==> src/rtl/mem_lsu.sv <==
// rtl/mem_lsu.sv - load/store responder serialising 8/16/32-bit accesses onto a byte-wide req/ack bus
// Optional per-byte bus timeout: define MEM_LSU_TIMEOUT_EN.
module mem_lsu #(
    parameter int unsigned TIMEOUT = 16
) (
    input  logic        clk_i,
    input  logic        rstn_i,
    input  logic [31:0] mem_addr_i,
    input  logic [31:0] mem_wdata_i,
    input  logic        mem_wr_en_i,
    input  logic        mem_rd_en_i,
    input  logic [1:0]  mem_acc_w_i,
    input  logic [1:0]  mem_acc_r_i,
    input  logic        mem_r_sext_i,
    output logic        mem_wr_ready_o,
    output logic        mem_rd_ready_o,
    output logic [31:0] mem_rdata_o,
    output logic        mem_err_o,
    output logic        bus_req_o,
    output logic        bus_we_o,
    output logic [31:0] bus_addr_o,
    output logic [7:0]  bus_wdata_o,
    input  logic [7:0]  bus_rdata_i,
    input  logic        bus_ack_i
);

    typedef enum logic [1:0] {S_IDLE, S_XFER, S_DONE} state_e;

    state_e      state_q, state_d;
    logic [31:0] addr_q, wdata_q, rbuf_q, rdata_q;
    logic [1:0]  last_q, k_q;
    logic        sext_q, rd_q, err_q;

    logic        req_any;
    logic [1:0]  req_size;
    logic        req_bad;
    logic [1:0]  req_last;
    logic        last_ack;
    logic        timeout_hit;
    logic [31:0] rbuf_m;

    // Store wins when both enables are set, so size follows the chosen direction.
    assign req_any  = mem_wr_en_i | mem_rd_en_i;
    assign req_size = mem_wr_en_i ? mem_acc_w_i : mem_acc_r_i;

    always_comb begin
        req_bad  = 1'b0;
        req_last = 2'd0;
        case (req_size)
            2'd0: begin req_bad = 1'b0;                      req_last = 2'd0; end
            2'd1: begin req_bad = mem_addr_i[0];             req_last = 2'd1; end
            2'd2: begin req_bad = (mem_addr_i[1:0] != 2'd0); req_last = 2'd3; end
            default: begin req_bad = 1'b1;                   req_last = 2'd0; end
        endcase
    end

    assign last_ack = (state_q == S_XFER) && bus_ack_i && (k_q == last_q);

`ifdef MEM_LSU_TIMEOUT_EN
    logic [31:0] tcnt_q;

    assign timeout_hit = (state_q == S_XFER) && !bus_ack_i && (tcnt_q == TIMEOUT - 1);

    always_ff @(posedge clk_i or negedge rstn_i) begin
        if (!rstn_i) begin
            tcnt_q <= '0;
        end else if (state_q != S_XFER || bus_ack_i) begin
            tcnt_q <= '0;
        end else begin
            tcnt_q <= tcnt_q + 32'd1;
        end
    end
`else
    assign timeout_hit = 1'b0;
`endif

    // Read buffer with the byte arriving this cycle merged in, used on the final ack.
    always_comb begin
        rbuf_m = rbuf_q;
        rbuf_m[{k_q, 3'b000} +: 8] = bus_rdata_i;
    end

    function automatic logic [31:0] extend(input logic [31:0] v, input logic [1:0] last,
                                           input logic sx);
        case (last)
            2'd0:    extend = {{24{sx & v[7]}}, v[7:0]};
            2'd1:    extend = {{16{sx & v[15]}}, v[15:0]};
            default: extend = v;
        endcase
    endfunction

    always_ff @(posedge clk_i or negedge rstn_i) begin
        if (!rstn_i) begin
            state_q <= S_IDLE;
        end else begin
            state_q <= state_d;
        end
    end

    always_comb begin
        state_d = state_q;
        case (state_q)
            S_IDLE: if (req_any) state_d = req_bad ? S_DONE : S_XFER;
            S_XFER: if (last_ack || timeout_hit) state_d = S_DONE;
            S_DONE: state_d = S_IDLE;
            default: state_d = S_IDLE;
        endcase
    end

    always_ff @(posedge clk_i or negedge rstn_i) begin
        if (!rstn_i) begin
            addr_q  <= '0;
            wdata_q <= '0;
            rbuf_q  <= '0;
            rdata_q <= '0;
            last_q  <= '0;
            k_q     <= '0;
            sext_q  <= 1'b0;
            rd_q    <= 1'b0;
            err_q   <= 1'b0;
        end else begin
            case (state_q)
                S_IDLE: begin
                    if (req_any) begin
                        addr_q  <= mem_addr_i;
                        wdata_q <= mem_wdata_i;
                        rd_q    <= ~mem_wr_en_i;
                        sext_q  <= mem_r_sext_i;
                        last_q  <= req_last;
                        err_q   <= req_bad;
                        k_q     <= 2'd0;
                        rbuf_q  <= '0;
                    end
                end
                S_XFER: begin
                    if (bus_ack_i) begin
                        k_q <= k_q + 2'd1;
                        if (rd_q) rbuf_q <= rbuf_m;
                        if (rd_q && k_q == last_q) rdata_q <= extend(rbuf_m, last_q, sext_q);
                    end else if (timeout_hit) begin
                        err_q <= 1'b1;
                    end
                end
                default: ;
            endcase
        end
    end

    always_comb begin
        mem_wr_ready_o = 1'b0;
        mem_rd_ready_o = 1'b0;
        mem_err_o      = 1'b0;
        bus_req_o      = 1'b0;
        bus_we_o       = 1'b0;
        bus_addr_o     = '0;
        bus_wdata_o    = '0;
        case (state_q)
            S_XFER: begin
                bus_req_o   = 1'b1;
                bus_we_o    = ~rd_q;
                bus_addr_o  = addr_q + {30'd0, k_q};
                bus_wdata_o = wdata_q[{k_q, 3'b000} +: 8];
            end
            S_DONE: begin
                mem_wr_ready_o = ~rd_q;
                mem_rd_ready_o = rd_q;
                mem_err_o      = err_q;
            end
            default: ;
        endcase
    end

    assign mem_rdata_o = rdata_q;

endmodule

==> config.mk <==
export PLATFORM = asap7
export DESIGN_NAME = mem_lsu
export DESIGN_NICKNAME = d
export VERILOG_FILES = /design/src/rtl/mem_lsu.sv
export SDC_FILE = /design/constraint.sdc
export NUM_CORES = 1
export LEC_CHECK = 0
export BUFFER_PORTS_ARGS = -buffer_cell BUFx2_ASAP7_75t_R
export CORE_MARGIN = 1.5
export CORE_UTILIZATION = 38
export CORNER = TC
export CTS_CLUSTER_SIZE = 25
export DETAILED_ROUTE_END_ITERATION = 6
export HOLD_SLACK_MARGIN = 2.0
export SYNTH_ARGS = -nofsm -noshare
export SYNTH_HDL_FRONTEND = slang
export SYNTH_SLANG_ARGS = --single-unit
export TNS_END_PERCENT = 20
==> constraint.sdc <==
# times in ps, capacitances in fF
create_clock -name clk_i -period 780 [get_ports clk_i]
set_input_delay 234 -clock clk_i [delete_from_list [all_inputs] [get_ports clk_i]]
set_output_delay 234 -clock clk_i [all_outputs]
set_load 5 [all_outputs]
* After elaboration in Yosys (flattened, before gate mapping)
Cells that the tools add are included.
Storage, ports and cells: register bits after elaboration 137, bits of input ports 82, output and inout port bits 77
Operators by class: add/subtract/negate cells 3, equality and inequality tests 10, shifts and indexed selects 3, multiplexer cells 23, bitwise logic cells 5, reduce and logical (&&, ||, !) cells 13
Operators by type and width (number):
- 2-to-1 mux 32 bit | 4
- case mux 32 bit (2 select lines) | 2
- adder 32 x 2 -> 32 bit | 1
- bitwise mux 32 bit | 1
- variable shift 8 x 7 -> 32 bit, first input constant | 1
- indexed part select 32 x 6 -> 8 bit | 1
- indexed part select 8 x 7 -> 32 bit | 1
- 2-to-1 mux 2 bit | 6
- case mux 2 bit (2 select lines) | 3
- 2-to-1 mux 8 bit | 1
- inequality test 2 bit, second input constant | 4
- negation 5 -> 7 bit | 1
- == test 2 x 1 -> 1 bit, second input constant | 3
- zero test 2 bit | 3
- AND reduction 3 bit | 2
- 2-to-1 mux 1 bit | 5
- == test 2 bit, second input constant | 2
- AND reduction 2 bit | 2
- AND reduction 4 bit | 1
- nonzero test 2 bit | 2
- logical AND 1 bit | 3
- case mux 1 bit (3 select lines) | 1
- adder 2 x 1 -> 2 bit, second input constant | 1
- bitwise AND 1 bit | 2
- other kinds (3) | 4

* Depth between registers and ports, before layout
Gate-level depths: netlist (run 1).
depth after elaboration 6, mapped depth 10, gate-level depth less buffers 7

* Worst setup path after synthesis (run 1)
No wires, ideal clock.
path kind register -> output, start register k_q[0], end output port bus_addr_o[15], arrival 438.8 ps, data required time 546.0 ps, slack 107.2 ps, cell stages (with the launch flop) 11, buffers on the path 3, path through DFFASRHQNx1 -> BUFx2 -> BUFx2 -> OR2x2 -> FAx1 -> INVx1 -> OR5x1 -> BUFx6f -> OR5x1 -> XOR2x2 -> AND2x4
On the way: cells in the longest elaborated chain, start to end 2
Ends and longest elaborated chain:
- start, declared | RTL line 31 | logic [1:0] last_q, k_q;
- start signal, assigned | RTL line 137 | k_q <= k_q + 2'd1;
- adder 32 x 2 -> 32 bit | RTL line 161 | bus_addr_o = addr_q + {30'd0, k_q};
- 2-to-1 mux 32 bit | RTL line 157 | case (state_q)
- end, declared | RTL line 21 | output logic [31:0] bus_addr_o,
Every way passes these cells.

* Final worst setup path (run 1)
start register addr_q[0], end output port bus_addr_o[24]
On the way: cells in the longest elaborated chain, start to end 2
Ends and longest elaborated chain:
- start, declared | RTL line 30 | logic [31:0] addr_q, wdata_q, rbuf_q, rdata_q;
- start signal, assigned | RTL line 125 | addr_q <= mem_addr_i;
- adder 32 x 2 -> 32 bit | RTL line 161
- 2-to-1 mux 32 bit | RTL line 157
Every way passes these cells.

==> results of run 1 <==
## flip-flops by register name, summed over array words and instances, names as in the netlist
signal,count
addr_q,32
mem_rdata_o,32
rbuf_q,32
wdata_q,32
k_q,2
last_q,2
state_q,2
err_q,1
rd_q,1
sext_q,1
## cell type report
class                   instances  area (um^2)
multi-input cells             503        50.36
flip-flops and latches        137        51.93
fillers                      1551        151.2
inverters                      95        4.170
clock buffers                  17        3.368
repair buffers                165        12.33
well taps                     124        3.616
tie cells                     137        5.992
clock inverters                15        2.697
## cells in the final DEF (no fill, tap or decap), types with 2 or more instances in the layout
| cell | Yosys | routed |
|---|---|---|
| AOI21x1 | 11 | 11 |
| OA21x2 | 20 | 20 |
| INVx1 | 95 | 94 |
| INVx5 | 0 | 2 |
| XNOR2x2 | 4 | 4 |
| INVx6 | 0 | 3 |
| TIEHIx1 | 1 | 137 |
| AO32x1 | 24 | 24 |
| AND4x1 | 2 | 2 |
| OR2x2 | 17 | 17 |
| OR4x1 | 18 | 18 |
| OR3x1 | 32 | 32 |
| CKINVDCx5p33 | 0 | 2 |
| OA211x2 | 28 | 28 |
| AOI22x1 | 24 | 24 |
| OAI21x1 | 27 | 27 |
| BUFx2 | 45 | 157 |
| NOR2x1 | 60 | 60 |
| AO21x1 | 96 | 96 |
| INVx3 | 0 | 3 |
| XOR2x2 | 8 | 8 |
| BUFx3 | 6 | 5 |
| BUFx4 | 0 | 2 |
| AND2x2 | 43 | 43 |
| BUFx10 | 0 | 17 |
| DFFASRHQNx1 | 137 | 137 |
| OR5x1 | 4 | 4 |
| CKINVDCx6p67 | 0 | 3 |
| AND3x1 | 27 | 27 |
| NAND2x1 | 50 | 50 |
## stage by stage
stage               cells  setup WS (ps)  power (mW)  utilization [%]  instance area (um^2)
finish               1193          18.82       1.257            47.08                 134.5
global route         1193         0.1801       1.308            47.08                 134.5
CTS                  1193          18.24       1.267            47.08                 134.5
detailed placement   1161          112.1       1.063            44.95                 128.4
global placement     1161          116.9       1.060            44.95                 128.4
floorplan             929          107.2      0.9517                -                 117.2
## path summary, 6_finish.rpt
| kind | from | end | slack (ps) | cells after the start |
|---|---|---|---|---|
| min in group asynchronous | rstn_i | mem_rdata_o[16] | 151 | 1 |
| worst min-delay path | rbuf_q[12] | rbuf_q[12] | 55 | 1 |
| worst min register to register | rbuf_q[12] | rbuf_q[12] | 55 | 1 |
| max in group asynchronous | rstn_i | addr_q[8] | 472 | 2 |
| worst max register to register | k_q[0] | mem_rdata_o[23] | 359 | 5 |
| worst max-delay path | addr_q[0] | bus_addr_o[24] | 19 | 8 |
## power groups by stage
stage | Clock, mW | Combinational, mW | Sequential (mW)
after global routing | 0.213 | 0.665 | 0.430
after floorplan | 0 | 0.543 | 0.408
after global placement | 0 | 0.633 | 0.427
final | 0.204 | 0.631 | 0.422
after detailed placement | 0 | 0.635 | 0.428
after CTS | 0.207 | 0.637 | 0.423
## worst register-to-register path: stages (launching register included)
cell and delay, ps:
DFFASRHQNx1 61, BUFx3 65, XOR2x2 57, OR5x2 71, OR2x2 95, AOI22x1 47
## layer usage
metal / vias up / track usage (%) / share of wire (%)
M7: - / 0 / 0
M6: 0 / 0 / 0
M5: 2 / 1.991 / 3.2
M4: 83 / 3.411 / 12
M3: 460 / 13.13 / 44
M2: 4402 / 17.93 / 41
M1: 3076 / - / -
## synth_stat cells, drive strengths merged
library cell  instances
AND2                 44
AND3                 28
AND4                  2
AND5                  1
AO21                 96
AO211                 1
AO31                  1
AO32                 24
AOI21                11
AOI22                24
BUF                  57
DFFASRHQN           137
FA                    1
INV                  95
NAND2                50
NOR2                 60
NOR3                  1
OA21                 20
OA211                28
OAI21                27
OR2                  17
OR3                  32
OR4                  18
OR5                   5
TIEHI                 1
XNOR2                 4
XOR2                  8
## logic make-up after synthesis
family                   after synthesis  synth area share, %
adder cells (fa/ha/maj)                1               0.1834
other                                  1              0.03930
AO/OA/AOI/OAI                        232                22.38
AND/OR/NAND/NOR                      258                20.96
XOR/XNOR                              12                1.729
buffers and inverters                152                8.044
flip-flops                           137                46.67
==> flow_summary.json, run 1 <==
{
  "drtPass1Iterations": 3,
  "finalClockSkew_ps": 5.265,
  "cp-end-kind": "output pin",
  "synth_top_area_share_pct": 46.67,
  "netSwitchingFraction_pct": 44.47,
  "postCtsResizedCells": 0,
  "tightest_slew_ps": 322.6,
  "power_frac_comb_pct": 50.2,
  "num_rows": 62,
  "finalNetCount": 1139,
  "seqPwrFrac_pct": 33.6,
  "insertion_delay_ps": 85,
  "holdWs_ps": 55.14,
  "setup_viol": 0,
  "synth.area.top_cells": "DFFASRHQNx1, AO21x1, NOR2x1",
  "ir_drop_uv": 3024,
  "syn_inst": 793,
  "path_cells": "OR2x2 -> FAx1 -> INVx1 -> OR5x1 -> OR4x1 -> XOR2x2 -> AND2x2 -> BUFx2",
  "drc_errors": 0,
  "rsz0062_at_grt": "false",
  "viasPerCell": 6.725,
  "fin_crit_sh_pct": 97.59,
  "failed_checks": "slew limit",
  "internal_power_mw": 0.6981,
  "worst_slew_margin_rel_pct": -0.8146,
  "critical_path_class": "reg2out",
  "grt_overflow_total": 0,
  "die_x_um": 20.11,
  "maxSlewViolCount": 8,
  "die_h_um": 20.11,
  "ctsHoldBuffers": 0,
  "wl_per_cell_um": 2.085,
  "outcome": "complete, but fails checks",
  "timing.fmax_ghz": 1.314,
  "ys_ff_latch": 137,
  "placeableCoreArea_um2": 285.7,
  "diodes": 0,
  "first_global_vias": 7115,
  "ioPinCount": 159,
  "vias": 8023,
  "startpoint_type": "flip-flop",
  "cp.arrival_ps": 527,
  "syn_to_final_growth_pct": 20.83,
  "required_ps": 546,
  "dp_hpwl_mm": 1.784,
  "globalRouteTotalUtil_pct": 7.380,
  "cts.sinks": 137,
  "setup_tns_ps": 0,
  "cts_tree": "built",
  "port_buffers": 158,
  "cts_buffers": 17,
  "wl_m3_mm": 1.085,
  "avgSynthCellArea_um2": 0.1403,
  "cp_slowest_stage_delay_ps": 87,
  "crit_buf_inv": 2,
  "grt_max_degree": 121,
  "synth.distinct_cells": 33,
  "cts_buffer_depth": 2,
  "ys_seq_area_share_pct": 46.67,
  "drt-m2-wl_mm": 1.021,
  "cp_slowest_cell": "OR5x1",
  "netlist_area_um2": 111.3,
  "worst-path-max-fanout": 13,
  "yosysWarningCount": 1,
  "post-route-min-period_ps": 761.2,
  "wl_m4_um": 302,
  "drive_above_1_share_pct": 30.31,
  "root_buffer": "BUFx4",
  "htreeDepth": 4,
  "min_path_type": "reg2reg",
  "powerDensity_nw_per_um2": 9350,
  "grt_pass1_wl_mm": 3.852,
  "cts_setup_buffers": 0,
  "postRouteAntennaNets": 0,
  "initial_core_util_pct": 38.96,
  "clkTransAtPathRegs_ps": 17,
  "clkPwrFrac_pct": 16.2,
  "first_iter_violations": 217,
  "p_switching_mw": 0.5591,
  "wirelength_mm": 2.488,
  "place.gp.congestion": 0.5400,
  "hold_viol_final": 0,
  "dieArea_um2": 404.5,
  "critical-path-top-delay-family": "simple AND/OR/NAND/NOR gates",
  "cap_violations": 0,
  "yosys.area.top_type": "DFFASRHQNx1",
  "power.leakage_nw": 89.82
}
No activity file was read; power rests on OpenSTA's default activity.
==> run 2: changes to the inputs <==
Settings changed: REMOVE_ABC_BUFFERS from default to 1.
==> flow_summary.json, run 2 (synthesized netlist as in run 1, its figures left out) <==
{
  "cts_setup_buffers": 0,
  "syn_to_final_growth_pct": 20.36,
  "r2r_setup_slack_ps": 335,
  "placeableCoreArea_um2": 285.7,
  "cts.sinks": 137,
  "drive_above_1_share_pct": 30.40,
  "finalClockSkew_ps": 9.299,
  "fillers": 1527,
  "worst_slew_margin_rel_pct": 26.88,
  "setup_tns_ps": 0,
  "ioPinCount": 159,
  "wl_per_cell_um": 2.126,
  "path_cells": "OR2x2 -> FAx1 -> INVx1 -> OR5x1 -> OR4x2 -> XOR2x2 -> AND2x2 -> BUFx2",
  "startpoint_type": "flip-flop",
  "fin_crit_sh_pct": 96.36,
  "globalRouteTotalUtil_pct": 7.547,
  "ctsHoldBuffers": 0,
  "viasPerCell": 6.814,
  "clkTransAtPathRegs_ps": 16,
  "power.leakage_nw": 89.70,
  "initial_core_util_pct": 38.96,
  "place.gp.congestion": 0.5382,
  "die_h_um": 20.11,
  "insertion_delay_ps": 88,
  "die_x_um": 20.11,
  "port_buffers": 158,
  "htreeDepth": 4,
  "cp_slowest_cell": "OR5x1",
  "critical_path_class": "reg2out",
  "whs_path_depth": 1,
  "grt_pass1_wl_mm": 3.946,
  "grt_max_degree": 75,
  "powerDensity_nw_per_um2": 9376,
  "finalNetCount": 1139,
  "final_cell_mix": "BUFx2, DFFASRHQNx1, TIEHIx1, AO21x1, INVx1",
  "cp_slowest_stage_delay_ps": 87,
  "cp.arrival_ps": 518,
  "diodes": 0,
  "timing.fmax_ghz": 1.330,
  "post-route-min-period_ps": 751.6,
  "wirelength_mm": 2.536,
  "cts_buffer_depth": 2,
  "seqCellArea_um2": 51.93,
  "reg2reg_depth": 5,
  "multi_input_area_um2": 50.37,
  "cap_violations": 0,
  "cts_tree": "built",
  "vias": 8129,
  "drtPass1Iterations": 4,
  "final_common_cell": "BUFx2",
  "min_path_type": "reg2reg",
  "setup_viol": 0,
  "tightest_slew_ps": 234.0,
  "num_rows": 62,
  "first_global_vias": 7311,
  "first_iter_violations": 236,
  "post-route-util_pct": 46.89,
  "ir_drop_uv": 2089,
  "outcome": "finished clean",
  "dieArea_um2": 404.5,
  "dp_hpwl_mm": 1.785,
  "required_ps": 546,
  "cp-end-kind": "output pin",
  "root_buffer": "BUFx4",
  "hold_viol_final": 0,
  "postCtsResizedCells": 0,
  "drc_errors": 0,
  "postRouteAntennaNets": 0,
  "maxSlewViolCount": 0,
  "rsz0062_at_grt": "false",
  "grt_overflow_total": 0,
  "worst-path-max-fanout": 13,
  "cts_buffers": 17
}
==> run 2: cell types whose count changed in the layout (fill, tap and decap cells not counted), sizes merged <==
| cell | before | now |
|---|---|---|
| INV | 105 | 106 |
| BUF | 182 | 183 |
| CKINVDC | 5 | 3 |
==> run 2: worst paths after layout <==
kind	start	to
hold reg to reg	rbuf_q[14]	rbuf_q[14]
min in group asynchronous	rstn_i	mem_rdata_o[16]
hold / removal	rbuf_q[14]	rbuf_q[14]
setup / recovery	addr_q[0]	bus_addr_o[24]
setup reg to reg	k_q[0]	mem_rdata_o[27]
max in group asynchronous	rstn_i	addr_q[10]
==> run 2: power by group <==
part           total [mW]  switching, mW  internal, mW
logic               0.632          0.367         0.265
clock network       0.202         0.0966         0.105
registers           0.421         0.0908         0.331
total                1.26          0.555         0.701
==> run 2: metrics by stage <==
stage	instances	hold slack [ps]	instance area, um^2	setup slack (ps)	total power [mW]
floorplan	872	54.09	112.4	2.457	0.9248
detailed placement	1161	56.06	128.3	110.7	1.064
global route	1193	56.78	133.9	10.86	1.309
global placement	1161	55.19	128.3	113.9	1.061
finish	1193	55.38	133.9	28.39	1.256
CTS	1193	55.58	133.9	18.20	1.266
==> run 2: layer usage <==
metal / routed length [um] / GRT usage, % / vias to the layer above
M7: 0 / 0 / -
M6: 0 / 0 / 0
M5: 83 / 1.971 / 0
M4: 275 / 3.450 / 80
M3: 1154 / 14.02 / 446
M2: 1023 / 17.73 / 4527
M1: - / - / 3076
==> run 2: critical path: cells and delay by family (launching register included) <==
kind,cells,cell delay [ps]
buffers and inverters,2,57
DFF,1,70
and+or+nand+nor,4,219
adders and majority gates,1,35
xor gates and xnor gates,1,44
==> run 2: cell type report <==
| cell class | instances | share of cell area [%] |
|---|---|---|
| clock buffer | 18 | 2.667 |
| clock inverter | 14 | 1.502 |
| inverter | 95 | 3.113 |
| multi-input combinational | 503 | 37.61 |
| sequential | 137 | 38.77 |
| tap | 124 | 2.699 |
| tie | 137 | 4.474 |
| timing repair buffer | 165 | 9.165 |
==> run 3: changes to the inputs <==
Settings changed: CTS_BUF_LIST from default to BUFx4_ASAP7_75t_R.
==> flow_summary.json, run 3 (synthesized netlist as in run 1, its figures left out) <==
{
  "cap_violations": 0,
  "powerDensity_nw_per_um2": 9018,
  "post-route-min-period_ps": 756.7,
  "wl_m4_um": 279,
  "postCtsResizedCells": 0,
  "cts_buffer_depth": 2,
  "reg2reg_depth": 5,
  "outcome": "finished clean",
  "finalNetCount": 1139,
  "globalRouteTotalUtil_pct": 7.535,
  "reg2reg_from": "k_q[0]",
  "initial_core_util_pct": 38.96,
  "insertion_delay_ps": 78,
  "drive_above_1_share_pct": 30.31,
  "grt_max_degree": 75,
  "diodes": 0,
  "power.leakage_nw": 86.39,
  "r2r_end": "mem_rdata_o[27]",
  "vias": 8055,
  "fillers": 1547,
  "cts.sinks": 137,
  "cp.arrival_ps": 523,
  "ioPinCount": 159,
  "num_rows": 62,
  "worst_slew_margin_rel_pct": 28.21,
  "first_global_vias": 7322,
  "final_common_cell": "BUFx2",
  "whs_path_depth": 1,
  "pre_cts_ws_ps": 110.7,
  "grt_overflow_total": 0,
  "drt-m2-wl_mm": 1.003,
  "hold_end": "rbuf_q[10]",
  "tightest_slew_ps": 229.7,
  "worst-path-max-fanout": 13,
  "rsz0062_at_grt": "false",
  "root_buffer": "BUFx4",
  "dieArea_um2": 404.5,
  "hold_viol_final": 0,
  "timing.fmax_ghz": 1.321,
  "required_ps": 546,
  "viasPerCell": 6.752,
  "place.gp.congestion": 0.5382,
  "cp-end-kind": "output pin",
  "drtPass1Iterations": 4,
  "die_x_um": 20.11,
  "first_iter_violations": 248,
  "die_h_um": 20.11,
  "ctsHoldBuffers": 0,
  "setup_tns_ps": 0,
  "clkTransAtPathRegs_ps": 28,
  "wl_m3_mm": 1.158,
  "critical_path_class": "reg2out",
  "ir_drop_uv": 2004,
  "cts_buffers": 17,
  "port_buffers": 158,
  "drc_errors": 0,
  "wirelength_mm": 2.526,
  "finalClockSkew_ps": 7.083,
  "wl_per_cell_um": 2.117,
  "cts_setup_buffers": 0,
  "r2r_setup_slack_ps": 341,
  "startpoint_type": "flip-flop",
  "fin_ws_ps": 23.26,
  "placeableCoreArea_um2": 285.7,
  "setup_viol": 0,
  "cts_tree": "built",
  "fin_crit_sh_pct": 97.02,
  "postRouteAntennaNets": 0,
  "worstHoldStart": "rbuf_q[10]",
  "maxSlewViolCount": 0,
  "dp_hpwl_mm": 1.785,
  "syn_to_final_growth_pct": 18.75,
  "final_cell_mix": "BUFx2, DFFASRHQNx1, TIEHIx1, AO21x1, INVx1",
  "htreeDepth": 4,
  "grt_pass1_wl_mm": 3.948,
  "min_path_type": "reg2reg"
}
run 3: cell types whose count changed in the layout (fill, tap and decap cells not counted):
cell    change
BUFx10     -17
BUFx4      +16
INVx2       +1
OR4x1       +1
OR4x2       -1
run 3: critical path, cell delays in order (launching register included):
cell and delay, ps:
DFFASRHQNx1 73, OR2x2 32, FAx1 35, INVx1 30
OR5x1 86, OR4x1 87, XOR2x2 50, AND2x2 19
BUFx2 28
run 3: worst max-delay path by stage:
stage	end	cells past startpoint	slack [ps]	from
finish	bus_addr_o[24]	8	23	addr_q[0]
global route	bus_addr_o[24]	8	3	addr_q[0]
CTS	bus_addr_o[24]	8	22	addr_q[0]
detailed placement	bus_addr_o[24]	8	111	addr_q[0]
global placement	bus_addr_o[24]	8	114	addr_q[0]
floorplan	bus_addr_o[24]	7	2	k_q[0]
run 3: routing by layer:
layer | share of wire, % | up-vias | GRT usage, %
M6 | 0 | 0 | 0
M2 | 40 | 4464 | 17.67
M7 | 0 | - | 0
M1 | - | 3076 | -
M3 | 46 | 433 | 14.08
M4 | 11 | 82 | 3.307
M5 | 3.3 | 0 | 2.031
run 3: cell type report:
| type | instances | area, um^2 | area share [%] |
|---|---|---|---|
| Clock buffer | 17 | 1.735 | 1.313 |
| Timing Repair Buffer | 165 | 12.28 | 9.290 |
| Sequential cell | 137 | 51.93 | 39.30 |
| Tie cell | 137 | 5.992 | 4.534 |
| Multi-Input combinational cell | 503 | 50.36 | 38.11 |
| Clock inverter | 15 | 2.070 | 1.567 |
| Inverter | 95 | 4.170 | 3.155 |
| Tap cell | 124 | 3.616 | 2.736 |
run 3: power by group:
part           switching (mW)  internal [mW]  leakage, nW
Clock                  0.0898         0.0499         3.77
Sequential             0.0909          0.329         23.2
Combinational           0.367          0.265         59.4
run 3: stage by stage:
step / cells / power, mW / hold WS (ps) / instance area (um^2) / utilization (%)
global route: 1193 / 1.245 / 55.91 / 132.2 / 46.26
detailed placement: 1161 / 1.064 / 56.06 / 128.3 / 44.93
CTS: 1193 / 1.202 / 54.79 / 132.2 / 46.26
global placement: 1161 / 1.061 / 55.19 / 128.3 / 44.93
finish: 1193 / 1.192 / 54.58 / 132.2 / 46.26
floorplan: 872 / 0.9248 / 54.09 / 112.4 / -
